--- src/rtl/uart_tx_sequencer.sv ---
// uart_tx_sequencer: Wishbone master that drains a byte FIFO into a 16550 THR.
// It polls LSR for THRE, then bursts up to BURST_MAX bytes, so the host never has to.
module uart_tx_sequencer #(
   parameter int         FIFO_AW   = 5,
   parameter int         BURST_MAX = 16,
   parameter int         POLL_GAP  = 8,
   parameter int         TO_WIDTH  = 4,
   parameter logic [3:0] LSR_ADR   = 4'h5,
   parameter logic [3:0] THR_ADR   = 4'h0
) (
   input  logic               WBs_CLK_i,
   input  logic               WBs_RST_i,
   input  logic               Enable_i,
   input  logic [7:0]         Tx_Data_i,
   input  logic               Tx_Push_i,
   output logic               Tx_Full_o,
   output logic [FIFO_AW:0]   Tx_Level_o,
   output logic               Overflow_o,
   output logic               Bus_Err_o,
   input  logic               Err_Clr_i,
   output logic               Busy_o,
   output logic [3:0]         WBm_ADR_o,
   output logic               WBm_CYC_o,
   output logic               WBm_STB_o,
   output logic               WBm_WE_o,
   output logic [7:0]         WBm_DAT_o,
   input  logic [15:0]        WBm_DAT_i,
   input  logic               WBm_ACK_i
);

   localparam int DEPTH = 2 ** FIFO_AW;
   localparam int GAP_W = $clog2(POLL_GAP + 1);
   localparam logic [FIFO_AW:0]    DEPTH_L  = (FIFO_AW + 1)'(DEPTH);
   localparam logic [FIFO_AW:0]    BURST_L  = (FIFO_AW + 1)'(BURST_MAX);
   localparam logic [GAP_W-1:0]    GAP_LAST = GAP_W'(POLL_GAP - 1);
   localparam logic [TO_WIDTH-1:0] TO_TRIP  = TO_WIDTH'((2 ** TO_WIDTH) - 2);

   typedef enum logic [2:0] {
      S_IDLE,
      S_POLL,
      S_EVAL,
      S_WRITE,
      S_GAP
   } state_t;

   state_t              state;
   logic [7:0]          mem [DEPTH];
   logic [FIFO_AW-1:0]  wr_ptr;
   logic [FIFO_AW-1:0]  rd_ptr;
   logic [FIFO_AW:0]    level;
   logic [FIFO_AW:0]    burst_cnt;
   logic [TO_WIDTH-1:0] to_cnt;
   logic [GAP_W-1:0]    gap_cnt;
   logic                thre;
   logic                full;
   logic                push_ok;
   logic                pop;
   logic                timeout;
   logic                unused_dat;

   assign full       = (level == DEPTH_L);
   assign push_ok    = Tx_Push_i && !full;
   assign pop        = (state == S_WRITE) && WBm_STB_o && WBm_ACK_i;
   assign timeout    = WBm_STB_o && !WBm_ACK_i && (to_cnt == TO_TRIP);
   assign Tx_Full_o  = full;
   assign Tx_Level_o = level;
   assign Busy_o     = (state != S_IDLE);
   assign unused_dat = ^{WBm_DAT_i[15:6], WBm_DAT_i[4:0]};

   // FIFO storage is not reset; only the pointers define what is valid
   always_ff @(posedge WBs_CLK_i) begin
      if (push_ok) begin
         mem[wr_ptr] <= Tx_Data_i;
      end
   end

   // FIFO pointers and occupancy; a push while full is dropped even if a pop frees a slot
   always_ff @(posedge WBs_CLK_i or posedge WBs_RST_i) begin
      if (WBs_RST_i) begin
         wr_ptr <= '0;
         rd_ptr <= '0;
         level  <= '0;
      end else begin
         if (push_ok) begin
            wr_ptr <= wr_ptr + FIFO_AW'(1);
         end
         if (pop) begin
            rd_ptr <= rd_ptr + FIFO_AW'(1);
         end
         if (push_ok && !pop) begin
            level <= level + (FIFO_AW + 1)'(1);
         end else if (pop && !push_ok) begin
            level <= level - (FIFO_AW + 1)'(1);
         end
      end
   end

   // Sticky error flags; a clear wins over a same-cycle set
   always_ff @(posedge WBs_CLK_i or posedge WBs_RST_i) begin
      if (WBs_RST_i) begin
         Overflow_o <= 1'b0;
         Bus_Err_o  <= 1'b0;
      end else if (Err_Clr_i) begin
         Overflow_o <= 1'b0;
         Bus_Err_o  <= 1'b0;
      end else begin
         if (Tx_Push_i && full) begin
            Overflow_o <= 1'b1;
         end
         if (timeout) begin
            Bus_Err_o <= 1'b1;
         end
      end
   end

   // Sequencer: every bus cycle is followed by at least one idle cycle, and each strobe is timeout-guarded
   always_ff @(posedge WBs_CLK_i or posedge WBs_RST_i) begin
      if (WBs_RST_i) begin
         state     <= S_IDLE;
         WBm_CYC_o <= 1'b0;
         WBm_STB_o <= 1'b0;
         WBm_WE_o  <= 1'b0;
         WBm_ADR_o <= '0;
         WBm_DAT_o <= '0;
         thre      <= 1'b0;
         burst_cnt <= '0;
         to_cnt    <= '0;
         gap_cnt   <= '0;
      end else begin
         case (state)
            S_IDLE: begin
               if (Enable_i && (level != '0)) begin
                  state     <= S_POLL;
                  WBm_CYC_o <= 1'b1;
                  WBm_STB_o <= 1'b1;
                  WBm_WE_o  <= 1'b0;
                  WBm_ADR_o <= LSR_ADR;
                  to_cnt    <= '0;
               end
            end
            S_POLL: begin
               if (WBm_ACK_i) begin
                  thre      <= WBm_DAT_i[5];
                  WBm_CYC_o <= 1'b0;
                  WBm_STB_o <= 1'b0;
                  state     <= S_EVAL;
               end else if (timeout) begin
                  WBm_CYC_o <= 1'b0;
                  WBm_STB_o <= 1'b0;
                  state     <= S_IDLE;
               end else begin
                  to_cnt <= to_cnt + TO_WIDTH'(1);
               end
            end
            S_EVAL: begin
               if (!Enable_i || (level == '0)) begin
                  state <= S_IDLE;
               end else if (thre) begin
                  burst_cnt <= (level > BURST_L) ? BURST_L : level;
                  WBm_CYC_o <= 1'b1;
                  WBm_STB_o <= 1'b1;
                  WBm_WE_o  <= 1'b1;
                  WBm_ADR_o <= THR_ADR;
                  WBm_DAT_o <= mem[rd_ptr];
                  to_cnt    <= '0;
                  state     <= S_WRITE;
               end else begin
                  gap_cnt <= '0;
                  state   <= S_GAP;
               end
            end
            S_WRITE: begin
               if (WBm_STB_o) begin
                  if (WBm_ACK_i) begin
                     WBm_CYC_o <= 1'b0;
                     WBm_STB_o <= 1'b0;
                     WBm_WE_o  <= 1'b0;
                     burst_cnt <= burst_cnt - (FIFO_AW + 1)'(1);
                  end else if (timeout) begin
                     WBm_CYC_o <= 1'b0;
                     WBm_STB_o <= 1'b0;
                     WBm_WE_o  <= 1'b0;
                     state     <= S_IDLE;
                  end else begin
                     to_cnt <= to_cnt + TO_WIDTH'(1);
                  end
               end else if ((burst_cnt == '0) || (level == '0) || !Enable_i) begin
                  if (Enable_i && (level != '0)) begin
                     WBm_CYC_o <= 1'b1;
                     WBm_STB_o <= 1'b1;
                     WBm_WE_o  <= 1'b0;
                     WBm_ADR_o <= LSR_ADR;
                     to_cnt    <= '0;
                     state     <= S_POLL;
                  end else begin
                     state <= S_IDLE;
                  end
               end else begin
                  WBm_CYC_o <= 1'b1;
                  WBm_STB_o <= 1'b1;
                  WBm_WE_o  <= 1'b1;
                  WBm_ADR_o <= THR_ADR;
                  WBm_DAT_o <= mem[rd_ptr];
                  to_cnt    <= '0;
               end
            end
            S_GAP: begin
               if (gap_cnt == GAP_LAST) begin
                  if (Enable_i) begin
                     WBm_CYC_o <= 1'b1;
                     WBm_STB_o <= 1'b1;
                     WBm_WE_o  <= 1'b0;
                     WBm_ADR_o <= LSR_ADR;
                     to_cnt    <= '0;
                     state     <= S_POLL;
                  end else begin
                     state <= S_IDLE;
                  end
               end else begin
                  gap_cnt <= gap_cnt + GAP_W'(1);
               end
            end
            default: begin
               state <= S_IDLE;
            end
         endcase
      end
   end

endmodule

--- config.mk ---
export PLATFORM = asap7
export DESIGN_NAME = uart_tx_sequencer
export DESIGN_NICKNAME = d
export VERILOG_FILES = /design/src/rtl/uart_tx_sequencer.sv
export SDC_FILE = /design/constraint.sdc
export NUM_CORES = 1
export LEC_CHECK = 0
export BUFFER_PORTS_ARGS = -buffer_cell BUFx2_ASAP7_75t_R
export CAP_MARGIN = 25
export CORE_MARGIN = 2.5
export CORE_UTILIZATION = 60
export CORNER = BC
export DETAILED_ROUTE_END_ITERATION = 10
export GPL_TIMING_DRIVEN = 0
export PLACE_DENSITY = 0.8
export RECOVER_POWER = 50
export SKIP_LAST_GASP = 1
export SLEW_MARGIN = 20
export SYNTH_ARGS = -nofsm -noshare
export SYNTH_HDL_FRONTEND = slang
export SYNTH_SLANG_ARGS = --single-unit
--- constraint.sdc ---
# times in ps, capacitances in fF
create_clock -name WBs_CLK_i -period 340 [get_ports WBs_CLK_i]
set_input_delay 17 -clock WBs_CLK_i [delete_from_list [all_inputs] [get_ports WBs_CLK_i]]
set_output_delay 17 -clock WBs_CLK_i [all_outputs]
set_load 2 [all_outputs]
== After elaboration in Yosys (flattened, before gate mapping) ==
Memories as Yosys holds them, arrays and structs flattened.
Cells that the tools add are included.

* $add $sub $neg: 7
* $lt $le $gt $ge: 1
* Eq/ne operators: 22
* Multiplexer cells: 76
* Reduce and logical (&&, ||, !) cells: 38

{| class="wikitable"
|+ Operators with widths
! kind !! number
|-
| $mux W4 || 17
|-
| $mux W6 || 7
|-
| $mux W8 || 4
|-
| $mux W1 || 30
|-
| $mux W3 || 9
|-
| $ne A2 B2 Y1 const B || 11
|-
| $pmux W4 S5 || 1
|-
| $pmux W4 S4 || 1
|-
| $pmux W8 S2 || 1
|-
| $pmux W3 S5 || 1
|-
| $reduce_and A5 Y1 || 3
|-
| $logic_not A6 Y1 || 2
|-
| $pmux W6 S2 || 1
|-
| $reduce_and A6 Y1 || 2
|-
| $sub A6 B1 Y6 const B || 2
|-
| $add A5 B1 Y5 const B || 2
|-
| $pmux W1 S5 || 2
|-
| $reduce_bool A2 Y1 || 5
|-
| $logic_and A1 B1 Y1 || 9
|-
| $add A4 B1 Y4 const B || 2
|-
| $pmux W4 S2 || 1
|-
| $reduce_and A4 Y1 || 2
|-
| $reduce_and A7 Y1 || 1
|-
| $add A6 B1 Y6 const B || 1
|-
| 19 further kinds || 27
|}

* Bits in registers: 51
* Bits in writable memories: 256
* Input port bits: 30
* Output and inout bits: 25
* Word-level logic and storage cells: 160
* Memories: 1

{| class="wikitable"
|+ Memories
! name !! depth !! width !! read ports !! clocked after Yosys merged registers in !! write ports !! line !! source
|-
| mem || 32 || 8 || 1 || 0 || 1 || 47 || <nowiki>logic [7:0] mem [DEPTH];</nowiki>
|}

== Depth between registers and ports, before layout ==
Gate-level depths: netlist (run 1).

* Word-level depth: 7
* Gate-level depth with buffers: 10
* Depth with buffers taken out: 7

== Least setup slack after synthesis (run 1) ==
No wires, ideal clock.

* Kind: register -> register
* From: reg state[2]
* To: reg level[4] (netlist: Tx_Level_o[4])
* Setup time: 14.7 ps
* Data arrival time: 231.3 ps
* Required time: 325.3 ps
* Setup slack: 94.0 ps
* Stages on the path, launching flop included: 10
* Buffers on the path: 2
* Period minus slack after synthesis: 246.0 ps
* Path through: DFFASRHQNx1 BUFx2 INVx1 OR5x1 BUFx2 NAND3x1 FAx1 AND4x1 AOI21x1 XNOR2x2

* Longest elaborated chain between the ends: 6
* Elaborated cells between the ends (all ways): 8
* Those cells by class: eq/ne (1); mux (1); reduce/logical (6)

{| class="wikitable"
|+ RTL lines
! element !! line !! source
|-
| start, declared || 46 || <nowiki>state_t state;</nowiki>
|-
| start signal, assigned || 119 || <nowiki>state <= S_IDLE;</nowiki>
|-
| start signal, assigned || 133 || <nowiki>state <= S_POLL;</nowiki>
|-
| start signal, assigned || 146 || <nowiki>state <= S_EVAL;</nowiki>
|-
| $eq A3 B2 Y1 (*) || 63 || <nowiki>assign pop = (state == S_WRITE) && WBm_STB_o && WBm_ACK_i;</nowiki>
|-
| $logic_and A1 B1 Y1 (*) (2 in series) || 63 ||
|-
| $logic_not A1 Y1 || 90 || <nowiki>if (push_ok && !pop) begin</nowiki>
|-
| $logic_and A1 B1 Y1 || 90 ||
|-
| $mux W6 / $reduce_bool A2 Y1 (equally long branches) || -- ||
|-
| end signal, assigned || 91 || <nowiki>level <= level + (FIFO_AW + 1)'(1);</nowiki>
|-
| end signal, assigned || 93 || <nowiki>level <= level - (FIFO_AW + 1)'(1);</nowiki>
|-
| end, declared || 50 || <nowiki>logic [FIFO_AW:0] level;</nowiki>
|}

Mark *: on every way between the ends. The rest lies on a longest branch, timed or not.
A chain may end at the register's enable or synchronous reset.

== Final worst setup path (run 1) ==
* From: reg level[2] (netlist: Tx_Level_o[2])
* To: reg WBm_DAT_o[2]

* Longest elaborated chain between the ends: 5
* Elaborated cells between the ends (all ways): 7
* Those cells by class: eq/ne (2); reduce/logical (5)

{| class="wikitable"
|+ RTL lines
! element !! line !! source
|-
| $logic_not A6 Y1 (*) || 156, 187 ||
|-
| $logic_or A1 B1 Y1 (2 in series) || 187 || <nowiki>end else if ((burst_cnt == '0) || (level == '0) || !Enable_i) begin</nowiki>
|-
| $ne A2 B2 Y1 (no source line) || -- ||
|-
| $reduce_and A5 Y1 (no source line) (*) || -- ||
|-
| end signal, assigned || 164 || <nowiki>WBm_DAT_o <= mem[rd_ptr];</nowiki>
|-
| end signal, assigned || 203 || <nowiki>WBm_DAT_o <= mem[rd_ptr];</nowiki>
|-
| end, declared || 26 || <nowiki>output logic [7:0] WBm_DAT_o,</nowiki>
|}

Marked as above.

==> reports/qor.log, run 1 <==
qor: global_route.global_route_wire_length_before_repair 8.17 mm
qor: synthesis.dominantRegCellSynth DFFHQNx1_ASAP7_75t_R
qor: global_route.grt_pass1_vias 14148
qor: sta.worst_tran_pin_value 107 ps
qor: finish.finished_cell_area 236 um2
qor: sta.period_minus_slack 300 ps
qor: die.ios 55
qor: drt.wirelength_m2 1.79 mm
qor: finish.num-nets-final 1891
qor: cts.cts_sinks 307
qor: die.floorplan.die.width 23.9 um
qor: die.effective_utilization_at_floorplan 61.1%
qor: synthesis.synth.yosys.warnings 1
qor: finish.growth_of_design_area_from_synthesis_to_finish 10.4%
qor: sta.slew_violations 0
qor: placed_design.worst_slack_after_detailed_placement 71.9 ps
qor: cts.clock_tree.buffer_depth 3
qor: finish.share_of_final_layout_standard_cells_stronger_than_drive_strength_1 27.2%
qor: finish.final-instance-count-excl-fill 2026
qor: critical_path.reg2reg_depth 8
qor: synthesis.syn_area 214 um2
qor: sta.timing.setup.tns 0 ps
qor: drt.drt-vias-per-instance 8.07
qor: drt.m3_length 2.68 mm
qor: cts.cts.hold.buffers_added 59
qor: sta.worst_slack 40.4 ps
qor: critical_path.worst_setup_path_start_kind flip-flop
qor: drt.initial_drc_count 571
qor: global_route.track_usage 11.6%
qor: placed_design.placed_cells_incl_taps 1900
qor: run_status.run_status complete, no violations
qor: finish.layout.area.seq 94.0 um2
qor: finish.multi_input_area 104 um2
qor: placed_design.dp_hpwl 3.91 mm
qor: die.core-area 350 um2
qor: pwr.fin_total_pwr 8.00 mW
qor: sta.skew 5.37 ps
qor: cts.cts_root_buf BUFx4_ASAP7_75t_R
qor: finish.utilization 67.5%
qor: critical_path.timing.critical_path.required 398 ps
qor: synthesis.netlist-cell-type-count 39
qor: placed_design.portBuffers 37
qor: sta.final_min_period_over_clock_period 88.1%
qor: critical_path.startpoint Tx_Level_o[2]
qor: cts.tritoncts_buffers 37
qor: global_route.grt_max_degree 28
qor: die.die_area 570 um2
qor: pwr.vdd.ir_drop.worst 8.48 mV
qor: critical_path.critical_path_class reg -> reg
qor: critical_path.crit_fanout 10
qor: pwr.powerDensity 33900 nW/um2
qor: finish.diodes 0
qor: global_route.grt_overflow 0
qor: sta.maximum_clock_frequency 3340 MHz
qor: sta.setup_viol 0
qor: sta.slew_headroom 66.6%
qor: synthesis.netlist_instances 1674
qor: finish.mostFrequentLayoutCells 298 x AO21x1_ASAP7_75t_R, 267 x NOR2x1_ASAP7_75t_R, 256 x DFFHQNx1_ASAP7_75t_R, 221 x BUFx2_ASAP7_75t_R, 145 x INVx1_ASAP7_75t_R
qor: synthesis.yosysSeqAreaShare 43.9%
qor: cts.clock_latency 75 ps
qor: critical_path.worst_ep_arrival_time 357 ps
qor: sta.rsz_0062_raised_after_global_routing no
qor: drt.vias 16344
qor: drt.route.final.wire_length 5.63 mm
qor: drt.drt.antenna.violating_nets 0
qor: drt.wire_per_inst 2.78 um
qor: cts.cts.clk_slew.worst_paths 12 ps
qor: finish.final_common_cell AO21x1_ASAP7_75t_R
qor: die.core.rowCount 69
qor: critical_path.reg2reg_to WBm_DAT_o[2]
qor: die.die_h 23.9 um
qor: synthesis.synth_seq_cells 307
qor: finish.n_fill_cell 1837
qor: critical_path.crit_path_end WBm_DAT_o[2]
qor: drt.drt_pre_antenna_iters 4
qor: drt.wl_m4 1.00 mm
qor: min_path.worst_hold_path_type in -> reg
qor: critical_path.r2r-start Tx_Level_o[2]
qor: cts.post_cts.resized_instances 0
qor: synthesis.asyncSetResetFlopFracSynth 16.6%
qor: min_path.hold_path.startpoint Tx_Data_i[7]
qor: synthesis.postSynthAreaPerCell 0.128 um2
qor: sta.timing.final.hold_violations 0
qor: job.max_cap_violation_count 0
qor: critical_path.setup.reg_to_reg.worst_slack 40 ps
qor: cts.cts.repair_timing.setup_buffer_count 0
qor: cts.htreeDepth 2
qor: critical_path.end_kind flip-flop
qor: placed_design.placement.cell_area 223 um2
qor: placed_design.last_weighted_congestion_value_of_the_routability_driven_placer 0.625
qor: sta.final.hold.worst_slack 2.16 ps
qor: cts.clock_tree_from_tritoncts done
qor: pwr.power.leakage 138 nW
qor: drt.remaining_design_rule_violation_count 0
-- cell type report --
class	instances	share of cell area, %
Multi-Input combinational cell	1100	44.1
Sequential cell	307	39.8
Buffer	122	3.87
Clock buffer	62	3.80
Timing Repair Buffer	97	2.99
Inverter	144	2.67
Tap cell	138	1.70
Tie cell	51	0.945
Clock inverter	5	0.142
-- worst min path at each step --
stage                      end  slack (ps)  cells after the start
floorplan            mem[0][7]          21                      1
global placement    Overflow_o          35                      3
detailed placement  Overflow_o          36                      3
CTS                  mem[1][7]         0.8                      5
global route         mem[1][7]         0.7                      5
finish               mem[1][7]           2                      5
-- logic make-up (layout without fill, tap and decap cells) --
group | after synthesis | count (layout) | synth area share (%)
AO/OA/AOI/OAI | 491 | 491 | 22.9
flip-flops | 307 | 307 | 43.9
buffers and inverters | 266 | 430 | 7.28
XOR/XNOR | 11 | 11 | 0.825
adder cells (fa/ha/maj) | 1 | 1 | 0.0954
AND/OR/NAND/NOR | 597 | 597 | 24.9
other | 1 | 51 | 0.0204
-- Yosys cell counts (2+ instances only) --
cell type / count / area (um2)
AOI22x1_ASAP7_75t_R: 12 / 1.75
NAND2x1_ASAP7_75t_R: 134 / 11.7
OR4x1_ASAP7_75t_R: 15 / 1.53
INVx1_ASAP7_75t_R: 143 / 6.25
BUFx2_ASAP7_75t_R: 105 / 7.65
AND3x1_ASAP7_75t_R: 39 / 3.41
DFFHQNx1_ASAP7_75t_R: 256 / 74.6
OA21x2_ASAP7_75t_R: 32 / 3.27
OAI21x1_ASAP7_75t_R: 13 / 1.52
AO21x1_ASAP7_75t_R: 298 / 26.1
OR5x1_ASAP7_75t_R: 9 / 1.05
AO33x2_ASAP7_75t_R: 6 / 0.875
DFFASRHQNx1_ASAP7_75t_R: 51 / 19.3
OR3x1_ASAP7_75t_R: 37 / 3.24
OAI22x1_ASAP7_75t_R: 2 / 0.292
AO22x1_ASAP7_75t_R: 7 / 0.919
AND4x1_ASAP7_75t_R: 9 / 0.919
NOR2x1_ASAP7_75t_R: 267 / 23.4
OR2x2_ASAP7_75t_R: 8 / 0.700
AND5x1_ASAP7_75t_R: 6 / 0.700
BUFx4f_ASAP7_75t_R: 2 / 0.233
AO32x1_ASAP7_75t_R: 6 / 0.700
XNOR2x2_ASAP7_75t_R: 11 / 1.76
BUFx3_ASAP7_75t_R: 14 / 1.22
AOI21x1_ASAP7_75t_R: 10 / 1.17
AOI211x1_ASAP7_75t_R: 2 / 0.350
OA211x2_ASAP7_75t_R: 100 / 11.7
AND2x2_ASAP7_75t_R: 69 / 6.04
-- critical path, stage by stage, from the launching register on --
cell	delay, ps
DFFASRHQNx1_ASAP7_75t_R	39
BUFx2_ASAP7_75t_R	23
AND5x1_ASAP7_75t_R	53
AOI211x1_ASAP7_75t_R	42
AO21x1_ASAP7_75t_R	23
AND3x2_ASAP7_75t_R	17
BUFx6f_ASAP7_75t_R	17
INVx1_ASAP7_75t_R	31
AO22x1_ASAP7_75t_R	29
-- registers in the layout, summed over array words and instances (netlist names) --
register / count
WBm_CYC_o: 1
to_cnt: 4
wr_ptr: 5
Bus_Err_o: 1
burst_cnt: 6
thre: 1
WBm_DAT_o: 8
mem: 256
Overflow_o: 1
Tx_Level_o: 6
rd_ptr: 5
WBm_ADR_o: 4
WBm_STB_o: 1
state: 3
gap_cnt: 4
WBm_WE_o: 1
-- power breakdown --
part	internal (mW)	switching, mW	total [mW]
Sequential	2.59	0.554	3.14
Clock	0.653	0.507	1.16
Combinational	1.86	1.84	3.69
Total	5.10	2.90	8.00
-- per-layer routing --
metal  up-vias  share of wire [%]  global-route usage, %
M7           -                  0                      0
M6           0               0.35                      0
M5          15                2.6                   1.99
M4         171                 18                   4.55
M3        1493                 48                   23.7
M2        8741                 32                   26.2
M1        5924                  -                      -
Note: power is estimated with default switching activity, not from simulation.
==> run 2, diff against run 1 <==
SLEW_MARGIN = not set   (was 20)
clock period = 330 ps   (was 340 ps; I/O delays follow)
==> reports/qor.log, run 2 (synthesized netlist as in run 1, its figures left out) <==
qor: run_status.run_status complete, no violations
qor: die.floorplan.die.width 23.9 um [unchanged]
qor: sta.period_minus_slack 296 ps [-3.46 ps]
qor: drt.initial_drc_count 495 [-13%]
qor: cts.tritoncts_buffers 38 [+2.7%]
qor: finish.diodes 0 [unchanged]
qor: finish.largest_register_by_flop_count mem
qor: drt.drt-vias-per-instance 8.05 [-0.22%]
qor: critical_path.worst_setup_path_start_kind flip-flop
qor: cts.cts_sinks 307 [unchanged]
qor: finish.finished_cell_area 238 um2 [+0.59%]
qor: pwr.power_report.internal_total 5.37 mW [+5.4%]
qor: sta.worst_slack 33.9 ps [-6.54 ps]
qor: drt.drt_pre_antenna_iters 4 [unchanged]
qor: cts.htreeDepth 2 [unchanged]
qor: placed_design.placed_cells_incl_taps 1901 [+0.053%]
qor: sta.slew_headroom 72.7% [+6.1 points]
qor: pwr.fin_total_pwr 8.37 mW [+4.7%]
qor: placed_design.last_weighted_congestion_value_of_the_routability_driven_placer 0.625 [unchanged]
qor: finish.largest_reg_flops 256 [unchanged]
qor: sta.rsz_0062_raised_after_global_routing no
qor: finish.biggestRegsByFlops mem (256), WBm_DAT_o (8)
qor: finish.final-instance-count-excl-fill 2031 [+0.25%]
qor: sta.final_min_period_over_clock_period 89.7% [+1.6 points]
qor: finish.n_fill_cell 1807 [-1.6%]
qor: sta.timing.final.hold_violations 0 [unchanged]
qor: cts.clock_latency 76 ps [about the same]
qor: global_route.grt_pass1_vias 14290 [+1.0%]
qor: cts.cts.clk_slew.worst_paths 11 ps [about the same]
qor: cts.cts.hold.buffers_added 61 [+3.4%]
qor: sta.timing.setup.tns 0 ps [unchanged]
qor: die.effective_utilization_at_floorplan 61.1% [unchanged]
qor: die.die_area 570 um2 [unchanged]
qor: cts.clock_tree.buffer_depth 3 [unchanged]
qor: global_route.grt_overflow 0 [unchanged]
qor: die.die_h 23.9 um [unchanged]
qor: sta.setup_viol 0 [unchanged]
qor: sta.slew_violations 0 [unchanged]
qor: placed_design.portBuffers 37 [unchanged]
qor: cts.cts.repair_timing.setup_buffer_count 0 [unchanged]
qor: drt.route.final.wire_length 5.67 mm [+0.71%]
qor: finish.utilization 67.9% [+0.40 points]
qor: cts.post_cts.resized_instances 0 [unchanged]
qor: drt.drt.antenna.violating_nets 0 [unchanged]
qor: critical_path.critical_path_class reg -> reg
qor: sta.worst_tran_pin_value 87.2 ps [-19.6 ps]
qor: job.max_cap_violation_count 0 [unchanged]
qor: drt.vias 16348 [+0.024%]
qor: global_route.track_usage 11.7% [+0.091 points]
qor: global_route.global_route_wire_length_before_repair 8.24 mm [+0.86%]
qor: critical_path.worst_ep_arrival_time 355 ps [-2 ps]
qor: finish.growth_of_design_area_from_synthesis_to_finish 11.0%
qor: pwr.seq_power_share 38.7% [-0.6 points]
qor: finish.num-nets-final 1895 [+0.21%]
qor: sta.maximum_clock_frequency 3380 MHz [+1.2%]
qor: finish.final_common_cell AO21x1_ASAP7_75t_R
qor: global_route.grt_max_degree 23 [-18%]
qor: pwr.power.leakage 139 nW [+1.0%]
qor: sta.final.hold.worst_slack 2.98 ps [+0.821 ps]
qor: placed_design.placement.cell_area 223 um2 [about the same]
qor: pwr.share_comb_of_total_power 45.6% [-0.6 points]
qor: critical_path.end_kind flip-flop
qor: pwr.sw_share 35.8% [-0.46 points]
qor: cts.cts_root_buf BUFx4_ASAP7_75t_R
qor: die.ios 55 [unchanged]
qor: drt.remaining_design_rule_violation_count 0 [unchanged]
qor: pwr.powerDensity 35200 nW/um2 [+4.1%]
qor: critical_path.timing.critical_path.required 389 ps [-9 ps]
qor: die.core-area 350 um2 [unchanged]
qor: cts.clock_tree_from_tritoncts done
qor: pwr.vdd.ir_drop.worst 9.04 mV [+6.6%]
qor: placed_design.dp_hpwl 3.92 mm [+0.39%]
qor: sta.skew 6.01 ps [+0.638 ps]
qor: drt.wire_per_inst 2.79 um [+0.46%]
qor: pwr.netSwitchingPower 2.99 mW [+3.4%]
qor: min_path.worst_hold_path_type in -> reg
qor: die.core.rowCount 69 [unchanged]
qor: placed_design.worst_slack_after_detailed_placement 62.1 ps [-9.79 ps]
qor: critical_path.crit_fanout 10 [unchanged]
qor: pwr.clkPwrFrac 15.7% [+1.2 points]
qor: finish.mostFrequentLayoutCells 298 x AO21x1_ASAP7_75t_R, 267 x NOR2x1_ASAP7_75t_R, 256 x DFFHQNx1_ASAP7_75t_R, 227 x BUFx2_ASAP7_75t_R, 144 x INVx1_ASAP7_75t_R
qor: finish.share_of_final_layout_standard_cells_stronger_than_drive_strength_1 27.5% [+0.25 points]
-- run 2: cell count changes in the layout (fill, tap and decap cells not counted) --
cell,change
BUFx2_ASAP7_75t_R,+6
INVx3_ASAP7_75t_R,-4
BUFx24_ASAP7_75t_R,+3
BUFx12_ASAP7_75t_R,-1
BUFx4_ASAP7_75t_R,+1
BUFx4f_ASAP7_75t_R,+1
INVx1_ASAP7_75t_R,-1
-- run 2: metal layers --
metal,up-vias,GRT usage [%],share of wire [%],routed length [um]
M4,157,4.22,18,1020
M1,5933,-,-,-
M3,1489,23.7,47,2680
M5,4,2.37,2.7,154
M7,-,0,0,0
M2,8765,26.5,32,1820
M6,0,0,0,0
-- run 2: layout make-up --
| type | instances | area, um2 | share of cell area (%) |
|---|---|---|---|
| Tie cell | 51 | 2.23 | 0.939 |
| Tap cell | 138 | 4.02 | 1.69 |
| Timing Repair Buffer | 100 | 7.29 | 3.07 |
| Multi-Input combinational cell | 1100 | 104 | 43.8 |
| Sequential cell | 307 | 94.0 | 39.6 |
| Buffer | 122 | 9.14 | 3.85 |
| Inverter | 144 | 6.30 | 2.65 |
| Clock buffer | 69 | 10.5 | 4.42 |
-- run 2: worst max-delay path, cell delays in order, from the launching register on --
cell and delay (ps):
DFFASRHQNx1_ASAP7_75t_R 38, BUFx2_ASAP7_75t_R 22, AND5x1_ASAP7_75t_R 52, AOI211x1_ASAP7_75t_R 41, AO21x1_ASAP7_75t_R 23, AND3x2_ASAP7_75t_R 17
BUFx6f_ASAP7_75t_R 17, INVx1_ASAP7_75t_R 31, AO32x1_ASAP7_75t_R 29
-- run 2: path summary, 6_finish.rpt --
check                              start            to  slack, ps  cells after the start
min in group asynchronous      WBs_RST_i     to_cnt[0]          8                      6
max in group asynchronous      WBs_RST_i     wr_ptr[2]        293                      6
max reg2reg                Tx_Level_o[2]  WBm_DAT_o[4]         34                      8
min reg2reg                    WBm_CYC_o     WBm_CYC_o         39                      1
max                        Tx_Level_o[2]  WBm_DAT_o[4]         34                      8
min                         Tx_Data_i[7]     mem[1][7]          3                      5
-- run 2: power groups by stage --
stage	sequential, mW	clock [mW]	combinational [mW]
6_report	3.24	1.32	3.81
5_1_grt	3.27	1.36	3.93
4_1_cts	3.24	1.31	3.76
3_5_place_dp	3.27	0	3.70
3_3_place_gp	3.27	0	3.66
2_1_floorplan	3.21	0	3.15
==> run 3, diff against run 2 <==
CORE_UTILIZATION = 50   (was 60)
GPL_TIMING_DRIVEN = 1   (was 0)
PLACE_DENSITY = 0.69   (was 0.8)
==> reports/qor.log, run 3 (synthesized netlist as in run 1, its figures left out) <==
qor: global_route.global_route_wire_length_before_repair 6.88 mm [-16%]
qor: cts.clock_tree_from_tritoncts done
qor: cts.tritoncts_buffers 36 [-5.3%]
qor: placed_design.dp_hpwl 2.94 mm [-25%]
qor: drt.wire_per_inst 2.40 um [-14%]
qor: drt.drt-vias-per-instance 7.68 [-4.6%]
qor: cts.cts_root_buf BUFx4_ASAP7_75t_R
qor: sta.period_minus_slack 283 ps [-12.8 ps]
qor: run_status.run_status complete, no violations
qor: critical_path.startpoint Tx_Level_o[2]
qor: critical_path.crit_fanout 11 [+1]
qor: pwr.powerDensity 34800 nW/um2 [-1.3%]
qor: cts.clock_latency 73 ps [-2 ps]
qor: sta.skew 5.92 ps [-0.0970 ps]
qor: sta.rsz_0062_raised_after_global_routing no
qor: finish.mostFrequentLayoutCells 298 x AO21x1_ASAP7_75t_R, 267 x NOR2x1_ASAP7_75t_R, 256 x DFFHQNx1_ASAP7_75t_R, 143 x INVx1_ASAP7_75t_R, 135 x NAND2x1_ASAP7_75t_R
qor: drt.vias 14577 [-11%]
qor: sta.worst_tran_pin_value 189 ps [+101 ps]
qor: pwr.vdd.ir_drop.worst 9.49 mV [+5.0%]
qor: global_route.grt_max_degree 64 [+180%]
qor: critical_path.critical_path_class reg -> reg
qor: finish.largest_reg_flops 256 [unchanged]
qor: drt.drt_pre_antenna_iters 4 [unchanged]
qor: critical_path.setup.reg_to_reg.worst_slack 47 ps [+13 ps]
qor: cts.cts.clk_slew.worst_paths 12 ps [about the same]
qor: die.core-area 418 um2 [+19%]
qor: finish.final_common_cell AO21x1_ASAP7_75t_R
qor: global_route.grt_pass1_vias 12485 [-13%]
qor: critical_path.worst_ep_arrival_time 339 ps [-16 ps]
qor: die.core.rowCount 75 [+8.7%]
qor: cts.clock_tree.buffer_depth 3 [unchanged]
qor: finish.utilization 54.1% [-14 points]
qor: critical_path.reg2reg_depth 6 [-2]
qor: sta.maximum_clock_frequency 3530 MHz [+4.5%]
qor: sta.setup_viol 0 [unchanged]
qor: die.floorplan.die.width 25.7 um [+7.5%]
qor: finish.diodes 0 [unchanged]
qor: cts.cts_sinks 307 [unchanged]
qor: drt.drt.antenna.violating_nets 0 [unchanged]
qor: die.die_h 25.7 um [+7.5%]
qor: critical_path.end_kind flip-flop
qor: sta.worst_slack 46.7 ps [+12.8 ps]
qor: finish.share_of_final_layout_standard_cells_stronger_than_drive_strength_1 21.6% [-5.9 points]
qor: finish.growth_of_design_area_from_synthesis_to_finish 5.67%
qor: finish.num-nets-final 1754 [-7.4%]
qor: critical_path.reg2reg_to WBm_DAT_o[7]
qor: job.max_cap_violation_count 0 [unchanged]
qor: global_route.track_usage 7.94% [-3.8 points]
qor: drt.remaining_design_rule_violation_count 0 [unchanged]
qor: critical_path.worst_setup_path_start_kind flip-flop
qor: global_route.grt_overflow 0 [unchanged]
qor: critical_path.timing.critical_path.required 386 ps [-3 ps]
qor: drt.initial_drc_count 379 [-23%]
qor: placed_design.last_weighted_congestion_value_of_the_routability_driven_placer 0.567 [-9.2%]
qor: drt.route.final.wire_length 4.55 mm [-20%]
qor: placed_design.worst_slack_after_detailed_placement 52.6 ps [-9.46 ps]
qor: die.die_area 660 um2 [+16%]
qor: sta.timing.final.hold_violations 0 [unchanged]
qor: sta.timing.setup.tns 0 ps [unchanged]
qor: finish.largest_register_by_flop_count mem
qor: finish.n_fill_cell 2152 [+19%]
qor: pwr.power.leakage 130 nW [-6.5%]
qor: sta.slew_violations 0 [unchanged]
qor: cts.htreeDepth 2 [unchanged]
qor: critical_path.crit_path_end WBm_DAT_o[7]
qor: die.ios 55 [unchanged]
qor: die.effective_utilization_at_floorplan 51.2% [-9.9 points]
qor: min_path.worst_hold_path_type in -> reg
qor: placed_design.portBuffers 39 [+5.4%]
qor: critical_path.r2r-start Tx_Level_o[2]
qor: sta.slew_headroom 41.1% [-32 points]
qor: finish.biggestRegsByFlops mem (256), WBm_DAT_o (8)
qor: sta.final_min_period_over_clock_period 85.9% [-3.9 points]
==> run 3: cell types whose count changed in the layout (fill, tap and decap cells not counted), sizes merged <==
| cell | change |
|---|---|
| BUF | -148 |
| INV | +3 |
==> run 3: worst min-delay path by stage <==
stage                 start    endpoint  slack [ps]  cells after the start
3_3_place_gp      Err_Clr_i   Bus_Err_o          34                      3
6_report       Tx_Data_i[1]  mem[23][1]           3                      3
3_5_place_dp      Err_Clr_i  Overflow_o          35                      3
4_1_cts           Err_Clr_i   Bus_Err_o         0.4                      7
5_1_grt        Tx_Data_i[1]  mem[23][1]         0.9                      3
2_1_floorplan  Tx_Data_i[7]   mem[0][7]          20                      1
==> run 3: layout make-up <==
class                           instances  area (um2)  share of cell area (%)
Multi-Input combinational cell       1100         104                    46.1
Sequential cell                       307        94.0                    41.6
Clock buffer                           60        8.21                    3.63
Timing Repair Buffer                   83        6.47                    2.86
Inverter                              144        6.31                    2.79
Tap cell                              150        4.37                    1.93
Tie cell                               51        2.23                   0.987
Clock inverter                          3       0.204                  0.0903
==> run 3: stage by stage <==
| step | instances | power [mW] | hold WS (ps) | instance area [um2] |
|---|---|---|---|---|
| global route | 1898 | 8.11 | 0.888 | 226 |
| finish | 1898 | 7.86 | 3.47 | 226 |
| detailed placement | 1808 | 6.76 | 34.8 | 216 |
| CTS | 1898 | 7.86 | 0.432 | 226 |
| global placement | 1808 | 6.73 | 34.4 | 216 |
| floorplan | 1724 | 6.37 | 20.1 | 216 |
==> run 3: routing by layer <==
layer  up-vias  wire length (um)  GRT usage, %
M7           -                 0             0
M6           0                 2             0
M2        8008              1800          19.4
M1        5647                 -             -
M3         832              2190          16.0
M5           2                84          1.28
M4          88               475          1.75
==> run 3: critical path: stages, from the launching register on <==
cell and delay [ps]:
DFFASRHQNx1_ASAP7_75t_R 63, AND5x2_ASAP7_75t_R 45, AOI211x1_ASAP7_75t_R 35, AO21x1_ASAP7_75t_R 23, AND3x2_ASAP7_75t_R 25, INVx1_ASAP7_75t_R 37, AO32x1_ASAP7_75t_R 30
==> run 3: report_power, final <==
| part | switching, mW | internal (mW) | total (mW) | leakage [nW] |
|---|---|---|---|---|
| combinational | 1.65 | 1.83 | 3.48 | 80.3 |
| clock | 0.501 | 0.600 | 1.10 | 6.82 |
| sequential | 0.618 | 2.67 | 3.28 | 43.2 |
| total | 2.77 | 5.10 | 7.86 | 130 |
==> run 3: timing repair <==
action                    CTS  global route
gates resized for setup     0             0
hold buffers               27             0
setup buffers               0             0
hold endpoints to repair  177             0
